<file path="src/rtl/mbist_pkg.sv">
// Shared types and the March C- element table for the MBIST March engine.
package mbist_pkg;

    localparam int MARCH_NUM_ELEM = 6;

    typedef enum logic [2:0] {E0, E1, E2, E3, E4, E5} march_elem_t;
    typedef enum logic [1:0] {OP_W0, OP_W1, OP_R0, OP_R1} op_t;
    typedef enum logic [1:0] {S_IDLE, S_ISSUE, S_WAIT, S_DONE} state_t;

    typedef struct packed {
        op_t        op0;
        op_t        op1;
        logic [1:0] op_cnt;
        logic       down;
    } elem_desc_t;

    // March C-: {w0} up, (r0,w1) up, (r1,w0) up, (r0,w1) down, (r1,w0) down, (r0) up
    function automatic elem_desc_t elem_desc(input march_elem_t e);
        elem_desc_t d;
        d = '{OP_W0, OP_W0, 2'd1, 1'b0};
        case (e)
            E0:      d = '{OP_W0, OP_W0, 2'd1, 1'b0};
            E1:      d = '{OP_R0, OP_W1, 2'd2, 1'b0};
            E2:      d = '{OP_R1, OP_W0, 2'd2, 1'b0};
            E3:      d = '{OP_R0, OP_W1, 2'd2, 1'b1};
            E4:      d = '{OP_R1, OP_W0, 2'd2, 1'b1};
            E5:      d = '{OP_R0, OP_R0, 2'd1, 1'b0};
            default: ;
        endcase
        return d;
    endfunction

    function automatic logic op_is_read(input op_t op);
        return (op == OP_R0) || (op == OP_R1);
    endfunction

    function automatic logic op_data_one(input op_t op);
        return (op == OP_W1) || (op == OP_R1);
    endfunction

endpackage

</file>
<file path="src/rtl/mbist_addr_gen.sv">
// Up/down address counter for the March engine: loads the element's start
// address, steps once per address and flags the last address of the sweep.
module mbist_addr_gen
    import mbist_pkg::*;
#(
    parameter int ADDR_WIDTH = 8
) (
    input  logic                  clk,
    input  logic                  reset,
    input  logic                  load_i,
    input  logic                  load_down_i,
    input  logic                  step_i,
    output logic [ADDR_WIDTH-1:0] addr_o,
    output logic                  is_last_o
);

    localparam logic [ADDR_WIDTH-1:0] ONE = ADDR_WIDTH'(1);

    logic [ADDR_WIDTH-1:0] addr_q, addr_d;
    logic                  down_q, down_d;

    always_comb begin
        addr_d = addr_q;
        down_d = down_q;
        if (load_i) begin
            down_d = load_down_i;
            addr_d = load_down_i ? '1 : '0;
        end else if (step_i) begin
            addr_d = down_q ? addr_q - ONE : addr_q + ONE;
        end
    end

    always_ff @(posedge clk) begin
        if (reset) begin
            addr_q <= '0;
            down_q <= 1'b0;
        end else begin
            addr_q <= addr_d;
            down_q <= down_d;
        end
    end

    assign addr_o    = addr_q;
    assign is_last_o = down_q ? (addr_q == '0) : (addr_q == '1);

endmodule

</file>
<file path="src/rtl/mbist_march_engine.sv">
// MBIST initiator: runs March C- on an SRAM port and compares every read.
// MBIST_CONTINUE_ON_FAIL_EN: run to completion on mismatch, count failing reads on fail_count.
//
// state   | meaning
// IDLE    | after reset, waiting for start
// ISSUE   | one memory op on the port (write completes here, read starts)
// WAIT    | read latency; compare on the last wait cycle
// DONE    | result held until start or reset
// The advance step (next op / address / element) is folded into the last
// cycle of ISSUE or WAIT so ops run back to back.
module mbist_march_engine
    import mbist_pkg::*;
#(
    parameter int ADDR_WIDTH   = 8,
    parameter int DATA_WIDTH   = 32,
    parameter int READ_LATENCY = 1
) (
    input  logic                  clk,
    input  logic                  reset,
    input  logic                  start,
    output logic                  busy,
    output logic                  done,
    output logic                  pass,
    output logic                  fail,
    output logic [ADDR_WIDTH-1:0] fail_addr,
    output logic [2:0]            fail_element,
    output logic [DATA_WIDTH-1:0] fail_rdata,
`ifdef MBIST_CONTINUE_ON_FAIL_EN
    output logic [15:0]           fail_count,
`endif
    output logic                  mem_cs,
    output logic                  mem_we,
    output logic                  mem_re,
    output logic [ADDR_WIDTH-1:0] mem_addr,
    output logic [DATA_WIDTH-1:0] mem_wdata,
    input  logic [DATA_WIDTH-1:0] mem_rdata
);

    localparam int WCW = (READ_LATENCY > 1) ? $clog2(READ_LATENCY) : 1;
    localparam logic [WCW-1:0] WAIT_LOAD = WCW'(READ_LATENCY - 1);
    localparam logic [WCW-1:0] WAIT_ONE  = WCW'(1);

    state_t                state_q, state_d;
    march_elem_t           elem_q, elem_d, next_elem;
    logic                  op_idx_q, op_idx_d;
    logic [WCW-1:0]        wait_cnt_q, wait_cnt_d;
    logic                  fail_q, fail_d;
    logic [ADDR_WIDTH-1:0] fail_addr_q, fail_addr_d;
    logic [2:0]            fail_elem_q, fail_elem_d;
    logic [DATA_WIDTH-1:0] fail_rdata_q, fail_rdata_d;
`ifdef MBIST_CONTINUE_ON_FAIL_EN
    logic [15:0]           fail_cnt_q, fail_cnt_d;
`endif

    elem_desc_t            desc, next_desc;
    op_t                   op;
    logic [DATA_WIDTH-1:0] op_data;
    logic                  advance;
    logic                  ag_load, ag_load_down, ag_step, ag_last;
    logic [ADDR_WIDTH-1:0] ag_addr;

    assign desc      = elem_desc(elem_q);
    assign next_elem = march_elem_t'(elem_q + 3'd1);
    assign next_desc = elem_desc(next_elem);
    assign op        = op_idx_q ? desc.op1 : desc.op0;
    assign op_data   = {DATA_WIDTH{op_data_one(op)}};

    mbist_addr_gen #(.ADDR_WIDTH(ADDR_WIDTH)) u_addr_gen (
        .clk         (clk),
        .reset       (reset),
        .load_i      (ag_load),
        .load_down_i (ag_load_down),
        .step_i      (ag_step),
        .addr_o      (ag_addr),
        .is_last_o   (ag_last)
    );

    always_comb begin
        state_d      = state_q;
        elem_d       = elem_q;
        op_idx_d     = op_idx_q;
        wait_cnt_d   = wait_cnt_q;
        fail_d       = fail_q;
        fail_addr_d  = fail_addr_q;
        fail_elem_d  = fail_elem_q;
        fail_rdata_d = fail_rdata_q;
`ifdef MBIST_CONTINUE_ON_FAIL_EN
        fail_cnt_d   = fail_cnt_q;
`endif
        advance      = 1'b0;
        ag_load      = 1'b0;
        ag_load_down = 1'b0;
        ag_step      = 1'b0;
        mem_cs       = 1'b0;
        mem_we       = 1'b0;
        mem_re       = 1'b0;
        mem_wdata    = '0;

        case (state_q)
            S_IDLE, S_DONE: begin
                if (start) begin
                    state_d      = S_ISSUE;
                    elem_d       = E0;
                    op_idx_d     = 1'b0;
                    fail_d       = 1'b0;
                    fail_addr_d  = '0;
                    fail_elem_d  = '0;
                    fail_rdata_d = '0;
`ifdef MBIST_CONTINUE_ON_FAIL_EN
                    fail_cnt_d   = '0;
`endif
                    ag_load      = 1'b1;
                end
            end
            S_ISSUE: begin
                mem_cs = 1'b1;
                if (op_is_read(op)) begin
                    mem_re     = 1'b1;
                    wait_cnt_d = WAIT_LOAD;
                    state_d    = S_WAIT;
                end else begin
                    mem_we    = 1'b1;
                    mem_wdata = op_data;
                    advance   = 1'b1;
                end
            end
            S_WAIT: begin
                if (wait_cnt_q != '0) begin
                    wait_cnt_d = wait_cnt_q - WAIT_ONE;
                end else begin
                    advance = 1'b1;
                    if (mem_rdata != op_data) begin
                        fail_d = 1'b1;
                        if (!fail_q) begin
                            fail_addr_d  = ag_addr;
                            fail_elem_d  = elem_q;
                            fail_rdata_d = mem_rdata;
                        end
`ifdef MBIST_CONTINUE_ON_FAIL_EN
                        if (fail_cnt_q != 16'hFFFF) fail_cnt_d = fail_cnt_q + 16'd1;
`else
                        advance = 1'b0;
                        state_d = S_DONE;
`endif
                    end
                end
            end
            default: state_d = S_IDLE;
        endcase

        // Second op at the same address, else next address, else next element.
        if (advance) begin
            state_d = S_ISSUE;
            if (!op_idx_q && (desc.op_cnt == 2'd2)) begin
                op_idx_d = 1'b1;
            end else begin
                op_idx_d = 1'b0;
                if (!ag_last) begin
                    ag_step = 1'b1;
                end else if (elem_q == E5) begin
                    state_d = S_DONE;
                end else begin
                    elem_d       = next_elem;
                    ag_load      = 1'b1;
                    ag_load_down = next_desc.down;
                end
            end
        end
    end

    always_ff @(posedge clk) begin
        if (reset) begin
            state_q      <= S_IDLE;
            elem_q       <= E0;
            op_idx_q     <= 1'b0;
            wait_cnt_q   <= '0;
            fail_q       <= 1'b0;
            fail_addr_q  <= '0;
            fail_elem_q  <= '0;
            fail_rdata_q <= '0;
`ifdef MBIST_CONTINUE_ON_FAIL_EN
            fail_cnt_q   <= '0;
`endif
        end else begin
            state_q      <= state_d;
            elem_q       <= elem_d;
            op_idx_q     <= op_idx_d;
            wait_cnt_q   <= wait_cnt_d;
            fail_q       <= fail_d;
            fail_addr_q  <= fail_addr_d;
            fail_elem_q  <= fail_elem_d;
            fail_rdata_q <= fail_rdata_d;
`ifdef MBIST_CONTINUE_ON_FAIL_EN
            fail_cnt_q   <= fail_cnt_d;
`endif
        end
    end

    assign mem_addr     = mem_cs ? ag_addr : '0;
    assign busy         = (state_q == S_ISSUE) || (state_q == S_WAIT);
    assign done         = (state_q == S_DONE);
    assign pass         = done & ~fail_q;
    assign fail         = fail_q;
    assign fail_addr    = fail_addr_q;
    assign fail_element = fail_elem_q;
    assign fail_rdata   = fail_rdata_q;
`ifdef MBIST_CONTINUE_ON_FAIL_EN
    assign fail_count   = fail_cnt_q;
`endif

endmodule

</file>
<file path="config.mk">
export PLATFORM = ihp-sg13g2
export DESIGN_NAME = mbist_march_engine
export DESIGN_NICKNAME = d
export VERILOG_FILES = /design/src/rtl/mbist_pkg.sv /design/src/rtl/mbist_addr_gen.sv /design/src/rtl/mbist_march_engine.sv
export SDC_FILE = /design/constraint.sdc
export NUM_CORES = 1
export LEC_CHECK = 0
export BUFFER_PORTS_ARGS = -buffer_cell sg13g2_buf_2
export CAP_MARGIN = 25
export CORE_MARGIN = 30
export CORE_UTILIZATION = 47
export CTS_CLUSTER_SIZE = 8
export DETAILED_ROUTE_END_ITERATION = 16
export GPL_ROUTABILITY_DRIVEN = 0
export MAX_ROUTING_LAYER = Metal4
export PLACE_DENSITY_LB_ADDON = 0.2
export SLEW_MARGIN = 20
export SYNTH_ARGS = -nofsm -noshare
export SYNTH_HDL_FRONTEND = slang
export SYNTH_HIERARCHICAL = 1
export SYNTH_SLANG_ARGS = --single-unit
</file>
<file path="constraint.sdc">
create_clock -name clk -period 2.22 [get_ports clk]
set_input_delay 0.444 -clock clk [delete_from_list [all_inputs] [get_ports clk]]
set_output_delay 0.444 -clock clk [all_outputs]
set_load 0.01 [all_outputs]
</file>
Yosys cells after proc, flatten, opt, wreduce, memory -nomap -nowiden
Cells that the tools add are included.
{"block": "totals", "in_bits": 35, "ramBits": 0, "output_inout_bits": 90, "reg_bits": 60, "mem_bits_ro": 0, "word_cells": 134, "mem_count": 0, "latch_bits": 0}
{"block": "op_classes", "n_addsub": 4, "n_reduce_logical": 18, "mux": 72, "order_cmp": 0, "div_mod_pow": 0, "multipliers": 0, "bitwise_logic": 2, "shift": 0, "eq_ne": 28}
{"operator": "32-bit two-way mux", "n": 6}
{"operator": "8-bit two-way mux", "n": 9}
{"operator": "32-bit one-hot mux with 2 select lines", "n": 1}
{"operator": "7-bit one-hot mux with 5 select lines", "n": 1}
{"operator": "32-bit inequality test", "n": 1}
{"operator": "3-bit two-way mux", "n": 10}
{"operator": "1-bit two-way mux", "n": 29}
{"operator": "2-bit two-way mux", "n": 9}
{"operator": "8-bit one-hot mux with 2 select lines", "n": 1}
{"operator": "3-bit by 2-bit == test with 1-bit output, second input constant", "n": 4}
{"operator": "3-bit == test, second input constant", "n": 4}
{"operator": "3-bit inequality test, second input constant", "n": 4}
{"operator": "2-bit == test, second input constant", "n": 5}
{"operator": "2-bit inequality test, second input constant", "n": 5}
{"operator": "2-bit nonzero test", "n": 5}
{"operator": "8-bit by 1-bit adder with 8-bit output, second input constant", "n": 1}
{"operator": "8-bit == test, second input constant", "n": 1}
{"operator": "8-bit logical NOT", "n": 1}
{"operator": "4-bit AND reduction", "n": 2}
{"operator": "8-bit by 1-bit subtractor with 8-bit output, second input constant", "n": 1}
{"operator": "3-bit by 1-bit == test with 1-bit output, second input constant", "n": 2}
{"operator": "1-bit one-hot mux with 2 select lines", "n": 3}
{"operator": "2-bit one-hot mux with 3 select lines", "n": 1}
{"operator": "3-bit one-hot mux with 2 select lines", "n": 1}
{"operator": "13 further kinds", "n": 17}

Longest topological paths before layout
Gate-level depths: netlist of the first run.
{"block": "logic_depth", "word_depth": 12, "depth_mapped": 12, "ltp_nobuf": 10}

By module
The synthesis of the first run kept the hierarchy.
{"module": "mbist_march_engine", "cells_each": 333, "area_per_inst_um2": 5125.3, "n_inst": 1, "seq_area_each_um2": 2449.4}
{"module": "mbist_addr_gen", "cells_each": 75, "area_per_inst_um2": 1144.8, "n_inst": 1, "seq_area_each_um2": 440.9}

Worst setup path before layout of the first run
No wires, ideal clock.
{"block": "synth_timing", "path_kind": "in2reg", "startpoint": "in mem_rdata[17]", "endpoint": "reg u_addr_gen.addr_q[7], in the netlist u_addr_gen/addr_o[7]", "t_arrival_ns": 2.009, "cell_stages": 11, "setup_slack_ns": 0.093, "setup_ns": 0.118, "required_ns": 2.102, "path_buffers": 1, "path_cell_list": "nor4_1 > nand4_1 > or4_2 > nand3b_1 > nand3_1 > o21ai_1 > buf_16 > inv_2 > o21ai_1 > inv_1 > and4_1"}
{"block": "synth_via", "word_cells_on_any_way": 10, "classes_between": "1 x eq/ne; 8 x mux; 1 x reduce/logical"}
{"element": "from (decl)", "line": "mbist_march_engine.sv:36", "text": "input logic [DATA_WIDTH-1:0] mem_rdata"}
{"element": "32-bit inequality test *", "line": "mbist_march_engine.sv:132", "text": "if (mem_rdata != op_data) begin"}
{"element": "1-bit two-way mux *", "line": "mbist_march_engine.sv:132"}
{"element": "1-bit two-way mux *", "line": "mbist_march_engine.sv:128", "text": "if (wait_cnt_q != '0) begin"}
{"element": "1-bit one-hot mux with 2 select lines *", "line": "mbist_march_engine.sv:99", "text": "case (state_q)"}
{"element": "1-bit two-way mux *", "line": "mbist_march_engine.sv:152", "text": "if (advance) begin"}
{"element": "net ag_load", "line": "mbist_march_engine.sv:59", "text": "logic ag_load, ag_load_down, ag_step, ag_last;"}
{"element": "8-bit two-way mux or 2-bit nonzero test (tied branches)"}
{"element": "to (signal assigned)", "line": "mbist_addr_gen.sv:38", "text": "addr_q <= addr_d;"}
{"element": "to (decl)", "line": "mbist_addr_gen.sv:19", "text": "logic [ADDR_WIDTH-1:0] addr_q, addr_d;"}
Mark *: on every way through the listed nets, which the timed path passes. The rest lies on a longest branch.
A chain may end at the register's enable or synchronous reset.

Worst setup path after layout of the first run
{"block": "layout_timing", "startpoint": "reg elem_q[2]", "endpoint": "out mem_wdata[2]"}
{"block": "layout_via", "elab_chain_cells": 7, "word_cells_on_any_way": 14, "classes_between": "8 x eq/ne; 4 x mux; 2 x reduce/logical"}
{"element": "from (decl)", "line": "mbist_march_engine.sv:44", "text": "march_elem_t elem_q, elem_d, next_elem;"}
{"element": "from (signal assigned)", "line": "mbist_march_engine.sv:186", "text": "elem_q <= elem_d;"}
{"element": "3-bit == test, or another cell as far along", "line": "mbist_pkg.sv:21", "text": "case (e)"}
{"element": "7-bit one-hot mux with 5 select lines *", "line": "mbist_pkg.sv:21"}
{"element": "2-bit two-way mux *", "line": "mbist_march_engine.sv:65", "text": "assign op = op_idx_q ? desc.op1 : desc.op0;"}
{"element": "2-bit by 1-bit == test with 1-bit output, or another cell as far along", "line": "mbist_pkg.sv:38", "text": "return (op == OP_W1) || (op == OP_R1);"}
{"element": "1-bit logical OR, on equally long branches", "line": "mbist_pkg.sv:38, mbist_pkg.sv:34"}
{"element": "32-bit two-way mux *", "line": "mbist_march_engine.sv:117", "text": "if (op_is_read(op)) begin"}
{"element": "32-bit two-way mux *", "line": "mbist_march_engine.sv:99"}
{"element": "to (decl)", "line": "mbist_march_engine.sv:35", "text": "output logic [DATA_WIDTH-1:0] mem_wdata,"}
Every way passes the cells marked *; elsewhere a longest branch is shown, timed or not.

==> results.txt, run 1 <==
- Setup slack on the worst reg-to-reg path comes out at 0.23 ns.
- Number of flip-flops and latches in the synthesized netlist: 59
- Static timing analysis puts the maximum clock frequency at 0.4857 GHz.
- For this design the total switching power over the nets is 0.5661 mW.
- The completed layout was analyzed and its total power is 2.752 mW.
- Startpoint of the lowest-slack register-to-register path: elem_q[2]$_SDFF_PP0_
- Of the total power, the share spent switching nets is 0.2057.
* Peak VDD IR: 4635 µV
* Number of buffers added by the clock tree synthesis step: 17
- Vertical die dimension: 175.5 µm
- The first routing iteration left between 150 and 200 violations.
* Comb pwr share: 0.127
- By area the synthesized netlist is led by dfrbpq_1, a21oi_1, nand3_1, nand2_1, buf_1.
- The repair_antennas step left the layout with diodes totalling 0.
- Maximum level of the CTS H-tree: 4
- Total number of nets in the final design: 645
- Area growth from synthesis to layout: 29.17%
- Pins over their fanout limit: 1
- The share of total power dissipated in sequential elements is 0.555.
- The routed layout has 3,528 vias.
* Root buffer selected by CTS: buf_4
* Final setup violation count: 0
* Core region area: 13,060 µm²
- After detailed routing, the number of vias per cell comes to 5.755.
* Final core utilization: 0.6200
- No sink is reached through more buffers than the 2 on the longest clock path.
- Netlist area before placement: 6271 µm²
* Via count of the first global-routing pass: ~3,600
- For the worst setup path, the data arrival time is 1.61 ns.
- The slowest stage of the critical path belongs to the cell dfrbpq_1.
* Fin. max-slew vios: 0
- Hold Violations, Final: 0
- Clock period minus worst slack: 2.059 ns
* Setup crit end kind: primary output
- Antenna violations before repair: 0
- Wire per inst: 27.23 µm
- The checks that failed: fanout limit.
- The routed design has roughly 17 mm of wire.
* Worst Setup Path Type: flop to primary output
- Top cell type's share of synthesized area: 0.4610
* Dominant cell type by count on the critical path: buf_1
* Slack of the critical path: between 0.15 and 0.2 ns
* Clock edge transition at the registers on the reported setup and hold paths: 0.03 ns
- The tool flagged a number of max-cap violations equal to 0.
- In the finished design, the share of the clock period the worst path needs comes to 0.9274.
* Clock tree skew after final layout: 0.002769 ns
- Across all hold checks on the routed design, the worst slack comes to between 0.2 and 0.3 ns.
* Largest stage delay on the critical path: 0.21 ns
* Area of the die: 30,800 µm²
* Terminating pin of the worst hold path: elem_q[1]$_SDFF_PP0_
* Required time reported for the critical path endpoint: 1.78 ns
- Die width: roughly 180 µm
* Number of top-level pins: between 100 and 150
- Minimum setup slack after placement: -0.03069 ns
* Share of final-layout standard cells stronger than drive strength 1: 0.2610
* HP Class: input pin to flop
* Transition at the pin with the smallest max-transition slack: 0.3829 ns
- For this run the aggregate overflow at the end of global routing stands at 0.
- Setup TNS: 0 ns
- The initial utilization of the core area, before any placement, comes to 0.4800.
- The library cell used most frequently in the layout, excluding fill and tap cells, is buf_2.
* Leading register cell type out of synthesis: dfrbpq_1
* Wire length of the first global-routing pass: 24.49 mm
* Clock power share: 0.318
* Power Dens Cells: 339.8 nW/µm²
* Setup repair after global routing missed its margin: yes
- Critical path buffers and inverters: 6
- Once detail routing completed, the nets flagged for antenna violations numbered 0.
- Most frequent cells in the layout: buf_2, dfrbpq_1, tiehi
- Cell internal power was estimated by the tool at 2.185 mW.
* TritonCTS clock tree: built
- The number of different library cells used by synthesis comes to 35.
- Yosys printed 4 warnings.
- In this run the worst path has a maximum fanout of 8.
* Reg2Reg Depth: 11
* Origin of the worst min-delay path: reset
- The endpoint identified for the worst register-to-register timing path is u_addr_gen/addr_o[7]$_SDFFE_PP0P_.
- Kind of start point of the critical path: flop
* Worst-Skew Late Latency: 0.33 ns
* Seq/Total Area, Yosys: 0.4610
- The average instance in the mapped netlist occupies between 15 and 20 µm².
- Entering global routing, the biggest net connects 17 pins.
- Estimated wirelength of the detail-placed design: about 14 mm
- Family of cells with the greatest summed delay on the critical path: buffers and inverters
- Headroom to the max-slew limit came out at 0.8473.
* Cells along the critical path: buf_1 -> nand3b_1 -> nor2_2 -> buf_8 -> buf_1 -> buf_1 -> buf_2 -> buf_2
- For this design the static power due to leakage is 347.7 nW.
* Post-synthesis instance total: between 400 and 500
- The synthesized design spends more area on one cell type than any other, namely dfrbpq_1.
- Buffers placed on the I/O ports in this run total between 100 and 150.
* Cell row count: 30
- Before antenna repair, the detailed router went through 5 iterations.
* Result of the run: finished with violations
* Inserted tap cell count: 0
- Global-route usage over all layers: 0.09932
- In the routed design, unresolved DRC markers number 0.
- Counting instances, the worst hold path has a depth of 2.
- CTS sink count: 59
cell usage after synthesis (7+ instances only):
library cell / n
o21ai_1: 14
nor2_1: 22
nand4_1: 18
buf_8: 9
inv_1: 10
nor4_1: 10
and2_1: 16
nand3_1: 42
nand2_1: 47
dfrbpq_1: 59
a22oi_1: 12
buf_1: 43
nor3_1: 9
a21oi_1: 46
and3_1: 7
layout make-up:
cell class | count | area (µm²)
Timing Repair Buffer | 181 | 1617
Inverter | 11 | 61.69
Tie cell | 59 | 428.2
Multi-Input combinational cell | 281 | 2684
Fill cell | 734 | 4964
Clock inverter | 5 | 27.22
Clock buffer | 17 | 391.9
Sequential cell | 59 | 2890
power groups by stage:
| stage | Sequential [mW] | Clock, mW | Combinational [mW] |
|---|---|---|---|
| after detailed placement | 1.54 | 0 | 0.342 |
| after global placement | 1.54 | 0 | 0.339 |
| final | 1.53 | 0.874 | 0.350 |
| after CTS | 1.53 | 0.890 | 0.344 |
| after floorplan | 1.54 | 0 | 0.249 |
| after global routing | 1.53 | 0.943 | 0.386 |
per-layer routing:
metal / wire, µm / part of all wire / global-route usage
Metal5: 0 / 0 / -
Metal4: 512 / 0.031 / 0
Metal3: 7970 / 0.48 / 0.1210
Metal2: 8211 / 0.49 / 0.1708
worst reg2reg max path: stages, from the launching register on:
cell,delay [ns]
dfrbpq_1,0.21
buf_1,0.13
nand3b_1,0.16
o21ai_1,0.15
nand4_1,0.22
nand3b_1,0.16
buf_1,0.10
nand3_1,0.11
o21ai_1,0.18
buf_1,0.19
or4_1,0.13
and4_1,0.14
repair_timing:
| item | in CTS | in global routing |
|---|---|---|
| setup buffers | 0 | 5 |
| hold buffers | 0 | 0 |
| endpoints found under the setup margin | 0 | 9 |
| gates resized for setup | 0 | 2 |
| hold endpoints to repair | 0 | 0 |
how the worst max path moves through the flow:
stage                                    start                           endpoint  slack [ns]  cells past startpoint
after floorplan                  mem_rdata[17]  u_addr_gen/addr_o[7]$_SDFFE_PP0P_        0.09                     11
after global placement           mem_rdata[12]  u_addr_gen/addr_o[4]$_SDFFE_PP0P_      0.0007                     11
after detailed placement         mem_rdata[12]  u_addr_gen/addr_o[4]$_SDFFE_PP0P_       -0.03                     11
after CTS                 elem_q[2]$_SDFF_PP0_                      mem_wdata[27]        0.04                      8
after global routing      elem_q[2]$_SDFF_PP0_  u_addr_gen/addr_o[7]$_SDFFE_PP0P_       0.003                     11
final                     elem_q[2]$_SDFF_PP0_                       mem_wdata[2]        0.16                      8
cell families after synthesis:
family | count (synthesis) | share of synthesized area
and+or+nand+nor | 202 | 0.3015
AOI/OAI and AO/OA | 73 | 0.1096
buffers and inverters | 66 | 0.1094
DFF | 59 | 0.4610
xor gates and xnor gates | 3 | 0.006945
muxes | 3 | 0.009260
other | 2 | 0.002315
stage by stage:
step                      std cells  instance area, µm²
final                           613                8099
after global placement          587                7646
after detailed placement        587                7646
after floorplan                 465                6684
after CTS                       609                8065
after global routing            613                8099
state kept, by name, summed over array words and instances (netlist names):
signal             flops
elem_q                 3
fail                   1
fail_addr              8
fail_element           3
fail_rdata            32
op_idx_q               1
state_q                2
u_addr_gen/addr_o      8
u_addr_gen/down_q      1
Power figures use the tool's default switching activity.
==> run 2, diff against run 1 <==
RECOVER_POWER = 100   (was default)
==> results.txt, run 2 (synthesis results as in run 1) <==
- The max-fanout violation count is 1 (unchanged).
* Number of placed instances, taps included: 587 (unchanged)
* Terminating pin of the worst hold path: elem_q[1]$_SDFF_PP0_ (unchanged)
* CTS sink count: 59 (unchanged)
- The final total power came to 2.726 mW (was 2.752 mW).
- Leakage power: 346.2 nW (was 347.7 nW)
* Area of placed instances: 7646 µm² (unchanged)
- The area of all sequential standard cells came to 2890 µm² (unchanged).
* Portion of the clock cycle consumed by the worst path in the final layout: 0.9124 (was 0.9274)
* TritonCTS clock tree: built (unchanged)
- The critical register-to-register path endpoint is u_addr_gen/addr_o[7]$_SDFFE_PP0P_ (unchanged).
- The hold violation total from the final report came to 0 (unchanged).
- Worst-Skew Late Latency: 0.33 ns (about the same)
- The worst ir drop on vdd is 4744 µV (was 4635 µV).
- 1st-pass router iterations: 4 (was 5)
- Transition at the pin with the smallest max-transition slack: 0.3309 ns (was 0.3829 ns)
- The area used by multi-input combinational logic came to 2684 µm² (unchanged).
- The count of max-cap constraint violations came to 0 (unchanged).
* Die width: 175.5 µm (unchanged)
- Violations in the final reports: fanout limit (unchanged).
* Area of all placed cells without fillers: 7900 µm² (was 8099 µm²)
* Final setup violation count: 0 (unchanged)
- Number of cells on the worst hold path: 2 (unchanged)
- Initial standard-cell utilization of the core: 0.4800 (unchanged)
* Count of placed standard cells in the final layout, fillers left out: 613 (unchanged)
* Origin of the worst min-delay path: reset (unchanged)
* Max FFs per register: 32 (unchanged)
- The endpoint class of the critical path is a primary output (unchanged).
* Global-route usage over all layers: 0.09932 (unchanged)
- ANT nets after route: 0 (unchanged)
- The arrival time reported for the critical path endpoint was 1.58 ns (was 1.61 ns).
- The post-placement setup slack is -0.03069 ns (unchanged).
* Largest fanout on the critical path: 8 (unchanged)
* Core region area: 13,060 µm² (unchanged)
- Vertical die dimension: 175.5 µm (unchanged)
* Wire length of the first global-routing pass: 24.49 mm (unchanged)
- The worst-case headroom to the max-slew limit is 0.8680 (was 0.8473).
- Inserted tap cell count: 0 (unchanged)
* Via count of the first global-routing pass: 3,593 (unchanged)
- The clock tree root driver cell is buf_4 (unchanged).
* Share of final-layout standard cells stronger than drive strength 1: 0.1207 (was 0.2610)
- Estimated wirelength of the detail-placed design: 13.56 mm (unchanged)
* Most frequent cells in the layout: buf_1, dfrbpq_1, tiehi (was buf_2, dfrbpq_1, tiehi)
* Hold buffers post-CTS: 0 (unchanged)
- Port Buf Inserts: 124 (unchanged)
* Startpoint of the lowest-slack register-to-register path: elem_q[2]$_SDFF_PP0_ (unchanged)
* Reg2Reg Depth: 11 (unchanged)
- The pin count of the biggest net entering global routing was 17 (unchanged).
- Kind of start point of the critical path: flop (unchanged)
- The post-layout minimum cycle time came to 2.026 ns (was 2.059 ns).
* Highest Clock Rate: 0.4937 GHz (was 0.4857 GHz)
- The number of inserted filler cells in the final layout is 781 (was 734).
- Required time reported for the critical path endpoint: 1.78 ns (about the same)
- The detailed-route wire length was 16.56 mm (was 16.69 mm).
- Power Dens Cells: 345.1 nW/µm² (was 339.8 nW/µm²)
- DRC: 0 (unchanged)
- Cell row count: 30 (unchanged)
- Setup slack of the worst register-to-register path: 0.25 ns (was 0.23 ns)
- Wire per inst: 27.01 µm (was 27.23 µm)
- The total via count in the routed design is 3,519 (was 3,528).
- The detailed-route vias per instance was 5.741 (was 5.755).
* Number of top-level pins: 125 (unchanged)
- The antenna diode count is 0 (unchanged).
* CTS max path bufs: 2 (unchanged)
- The total clock buffers created by CTS was 17 (unchanged).
- Count of routing violations after the opening detailed-route iteration: 177 (was 198)
- Maximum level of the CTS H-tree: 4 (unchanged)
- The initial antenna violation count came to 0 (unchanged).
- Area growth from synthesis to layout: 25.98% (was 29.17%)
- Clock tree skew after final layout: 0.003019 ns (was 0.002769 ns)
* Overflow left after global routing: 0 (unchanged)
- Slack of the critical path: 0.1944 ns (was 0.1612 ns)
* HP Class: input pin to flop (unchanged)
* Result of the run: finished with violations (unchanged)
* Worst Setup Path Type: flop to primary output (unchanged)
- Fin. max-slew vios: 0 (unchanged)
- Most common cell after layout, fill and taps aside: buf_1 (was buf_2)
- The number of nets in the layout came to 645 (unchanged).
* Area of the die: 30,800 µm² (unchanged)
- The CTS clock-pin slew for the worst setup and hold paths is 0.03 ns (about the same).
* Setup repair after global routing missed its margin: yes (unchanged)
==> run 2: changes by cell type in the layout (fill, tap and decap cells not counted) <==
cell,previous run,this run
buf_1,49,135
buf_8,20,17
buf_2,127,44
==> run 2: worst max path at each step <==
stage / start / endpoint / slack [ns] / cells past startpoint
6_report: elem_q[2]$_SDFF_PP0_ / mem_wdata[17] / 0.19 / 8
5_1_grt: elem_q[2]$_SDFF_PP0_ / u_addr_gen/addr_o[7]$_SDFFE_PP0P_ / 0.003 / 11
3_3_place_gp: mem_rdata[12] / u_addr_gen/addr_o[4]$_SDFFE_PP0P_ / 0.0007 / 11
4_1_cts: elem_q[2]$_SDFF_PP0_ / mem_wdata[27] / 0.04 / 8
2_1_floorplan: mem_rdata[17] / u_addr_gen/addr_o[7]$_SDFFE_PP0P_ / 0.09 / 11
3_5_place_dp: mem_rdata[12] / u_addr_gen/addr_o[4]$_SDFFE_PP0P_ / -0.03 / 11
==> run 2: metal layers <==
| layer | up-vias | GRT usage | wire length [µm] |
|---|---|---|---|
| Metal1 | 1801 | - | - |
| Metal2 | 1616 | 0.1708 | 8116 |
| Metal3 | 102 | 0.1210 | 7938 |
| Metal4 | 0 | 0 | 503 |
| Metal5 | - | - | 0 |
==> run 2: cell type report <==
class | count | share of cell area
tie | 59 | 0.05420
timing repair buffer | 181 | 0.1794
clock buffer | 17 | 0.04961
multi-input combinational | 281 | 0.3397
clock inverter | 5 | 0.003445
sequential | 59 | 0.3659
inverter | 11 | 0.007809
==> run 2: metrics by stage <==
step	TNS, ns	hold WS (ns)	util
after detailed placement	-0.08015	0.2860	0.5853
after CTS	0	0.2788	0.6174
after global routing	0	0.2623	0.6047
after global placement	0	0.2821	0.5853
after floorplan	0	0.2899	-
final	0	0.2826	0.6047
==> run 2: where the power goes <==
group          total, mW  internal [mW]  switching (mW)
Combinational      0.324          0.118           0.206
Clock              0.875          0.549           0.326
Sequential          1.53           1.50          0.0307
==> run 2: what timing repair did <==
| action | 4_1_cts | 5_1_grt |
|---|---|---|
| resized for setup | 0 | 2 |
| setup buffers | 0 | 5 |
| endpoints found under the setup margin | 0 | 9 |
| endpoints found under the hold margin | 0 | 0 |
==> run 2: worst max-delay path: stages (launching register included) <==
cell      delay [ns]
dfrbpq_1        0.21
buf_1           0.12
nand3b_1        0.16
nor2_2          0.12
buf_8           0.11
buf_1           0.13
buf_1           0.16
buf_2           0.13
buf_1           0.11
==> run 3, diff against run 2 <==
CORE_ASPECT_RATIO = 1.5   (was default)
==> results.txt, run 3 (synthesis results as in run 1) <==
- Hold Violations, Final: 0 (unchanged)
* Wire length of the first global-routing pass: 25.12 mm (was 24.49 mm)
- Total vias in the final route: 3,512 (was 3,519)
- The required time of the critical path came to 1.78 ns (about the same).
- DRC: 0 (unchanged)
- The count of input and output buffers was 124 (unchanged).
- Die width: 154.3 µm (was 175.5 µm)
* Total Power: 3.334 mW (was 2.726 mW)
- Cells along the critical path: buf_2 -> nor4_2 -> nand4_1 -> or4_2 -> nand3b_1 -> buf_1 -> nor2_1 -> buf_2 (was buf_1 -> nand3b_1 -> nor2_2 -> buf_8 -> buf_1 -> buf_1 -> buf_2 -> buf_1)
- Result of the run: finished with violations (unchanged)
- The layout overhead on the synthesized area was 31.11% (was 25.98%).
- Int Power: 2.694 mW (was 2.163 mW)
- Setup repair after global routing missed its margin: no (was yes)
- The worst hold-check path type was flop to flop (was input pin to flop).
- The area of the die is 31,090 µm² (was 30,800 µm²).
- The count of max-cap constraint violations came to 0 (unchanged).
- The largest fanout on the critical path was 4 (was 8).
- Cell row count: 37 (was 30)
- The endpoint class of the critical path was a primary output (unchanged).
- Final setup violation count: 0 (unchanged)
- Initial standard-cell utilization of the core: 0.4790 (was 0.4800)
* Library cell contributing the largest single delay on the critical path: or4_2 (was dfrbpq_1)
- Overflow left after global routing: 0 (unchanged)
- Clock power share: 0.445 (was 0.321)
- Worst Setup Path Type: input pin to primary output (was flop to primary output)
* 1st-pass router iterations: 4 (unchanged)
- Power Dens Cells: 405.5 nW/µm² (was 345.1 nW/µm²)
- The worst-case headroom to the max-slew limit came to 0.8933 (was 0.8680).
- The max-fanout violation count is 1 (unchanged).
* Total number of nets in the final design: 638 (was 645)
* Final core utilization: 0.6280 (was 0.6047)
- Transition at the pin with the smallest max-transition slack: 0.2676 ns (was 0.3309 ns)
* Count of placed standard cells in the final layout, fillers left out: 606 (was 613)
- The number of global-route vias before repair was 3,436 (was 3,593).
- Pin count of the biggest net entering global routing: 17 (unchanged)
- The startpoint type of the worst setup path was an input pin (was flop).
* Wire length reported by the detailed router: 16.88 mm (was 16.56 mm)
- Highest Clock Rate: 0.4722 GHz (was 0.4937 GHz)
- Share of final-layout standard cells stronger than drive strength 1: 0.1205 (was 0.1207)
- Net load switching power: 0.6397 mW (was 0.5629 mW)
- Estimated wirelength of the detail-placed design: 14.30 mm (was 13.56 mm)
* Critical path arrival: 1.67 ns (was 1.58 ns)
- Hold buffers post-CTS: 0 (unchanged)
- The clock latency reported for the late side of the worst-skew pair came to 0.30 ns (was 0.33 ns).
* Count of routing violations after the opening detailed-route iteration: 268 (was 177)
- The switching power as a share of total power came to 0.1919 (was 0.2065).
- The number of ports placed on the die boundary came to 125 (unchanged).
- Sequential fraction of design power: 0.459 (was 0.560)
* Clock tree skew after final layout: 0.008613 ns (was 0.003019 ns)
- TritonCTS clock tree: built (unchanged)
- The number of well taps came to 0 (unchanged).
- ANT nets after route: 0 (unchanged)
* Core region area: 13,090 µm² (was 13,060 µm²)
* Number of placed instances, taps included: 584 (was 587)
- The number of H-tree branching levels is 4 (unchanged).
- The most common library cell in the layout ignoring fill and taps is buf_1 (unchanged).
- Dominant cell type by count on the critical path: buf_2 (was buf_1)
* Antenna violations before repair: 0 (unchanged)
* CTS max path bufs: 2 (unchanged)
- The clock tree root driver cell was buf_8 (was buf_4).
- Violations in the final reports: fanout limit (unchanged).
- The final total negative setup slack is 0 ns (unchanged).
* Max FFs per register: 32 (unchanged)
- The post-CTS setup buffer count is 0 (unchanged).
* Most frequent cells in the layout: buf_1, dfrbpq_1, tiehi (unchanged)
- The largest stage delay on the critical path came to 0.30 ns (was 0.21 ns).
- The total global routing track utilization is 0.1053 (was 0.09932).
- Wire per inst: 27.86 µm (was 27.01 µm)
- The number of max-slew violations in the final report is 0 (unchanged).
- The floorplan die height is 201.5 µm (was 175.5 µm).
- The fraction of power consumed by combinational cells came to 0.095 (was 0.119).
- Portion of the clock cycle consumed by the worst path in the final layout: 0.9540 (was 0.9124)
* Number of buffers added by the clock tree synthesis step: 17 (unchanged)
- The clock net sink count was 59 (unchanged).
- Worst hold margin: 0.2899 ns (was 0.2826 ns)
- The CTS clock-pin slew for the worst setup and hold paths came to 0.03 ns (about the same).
- Leakage power: 341.3 nW (was 346.2 nW)
- The detailed-route vias per instance is 5.795 (was 5.741).
- Clock period minus worst slack: 2.118 ns (was 2.026 ns)
- Antenna cell count: 0 (unchanged)
- The worst ir drop on vdd is 2450 µV (was 4744 µV).
run 3: cell types whose count changed in the layout (fill, tap and decap cells not counted), moves of 2 or more:
cell / previous run / this run
buf_1: 135 / 132
buf_16: 0 / 16
buf_2: 44 / 41
buf_4: 2 / 0
buf_8: 17 / 2
nor4_1: 10 / 8
nor4_2: 3 / 5
run 3: final timing paths:
kind	cells after the start	to	slack, ns	start
worst max-delay path	8	mem_re	0.10	mem_rdata[17]
worst min-delay path	2	fail_rdata[19]$_SDFFE_PP0P_	0.29	fail_rdata[19]$_SDFFE_PP0P_
worst min register to register	2	fail_rdata[19]$_SDFFE_PP0P_	0.29	fail_rdata[19]$_SDFFE_PP0P_
worst max register to register	9	u_addr_gen/addr_o[4]$_SDFFE_PP0P_	0.32	state_q[0]$_SDFFE_PP0P_
run 3: layout make-up:
| type | instances | area, µm² |
|---|---|---|
| inverters | 11 | 61.69 |
| multi-input cells | 281 | 2711 |
| repair buffers | 174 | 1354 |
| flip-flops and latches | 59 | 2890 |
| tie cells | 59 | 428.2 |
| clock inverters | 5 | 27.22 |
| clock buffers | 17 | 749.3 |
| fillers | 735 | 4870 |
run 3: per-layer routing:
| layer | part of all wire | wire [µm] | up-vias | GRT usage |
|---|---|---|---|---|
| Metal1 | - | - | 1796 | - |
| Metal5 | 0 | 0 | - | - |
| Metal2 | 0.57 | 9640 | 1582 | 0.2136 |
| Metal4 | 0.046 | 780 | 0 | 0.001793 |
| Metal3 | 0.38 | 6461 | 134 | 0.1018 |
run 3: power by group through the flow:
stage / clock network, mW / registers (mW) / logic (mW)
6_report: 1.48 / 1.53 / 0.318
5_1_grt: 1.55 / 1.54 / 0.354
4_1_cts: 1.50 / 1.53 / 0.334
3_5_place_dp: 0 / 1.54 / 0.331
3_3_place_gp: 0 / 1.54 / 0.328
2_1_floorplan: 0 / 1.54 / 0.249
run 3: critical path, delay by kind of cell:
| kind | cells | cell delay (ns) |
|---|---|---|
| buf+inv | 3 | 0.31 |
| simple gates | 5 | 0.92 |
run 3: repair_timing:
item	CTS	global route
pin swaps	0	0
resized for setup	2	3
cloned	0	0
setup endpoints to repair	1	9
run 3: through the flow:
| stage | cell area, µm² | setup WS (ns) |
|---|---|---|
| global placement | 7599 | -0.1331 |
| CTS | 8397 | 0.03670 |
| floorplan | 6684 | 0.09348 |
| global route | 8221 | 0.01761 |
| finish | 8221 | 0.1022 |
| detailed placement | 7599 | -0.2358 |
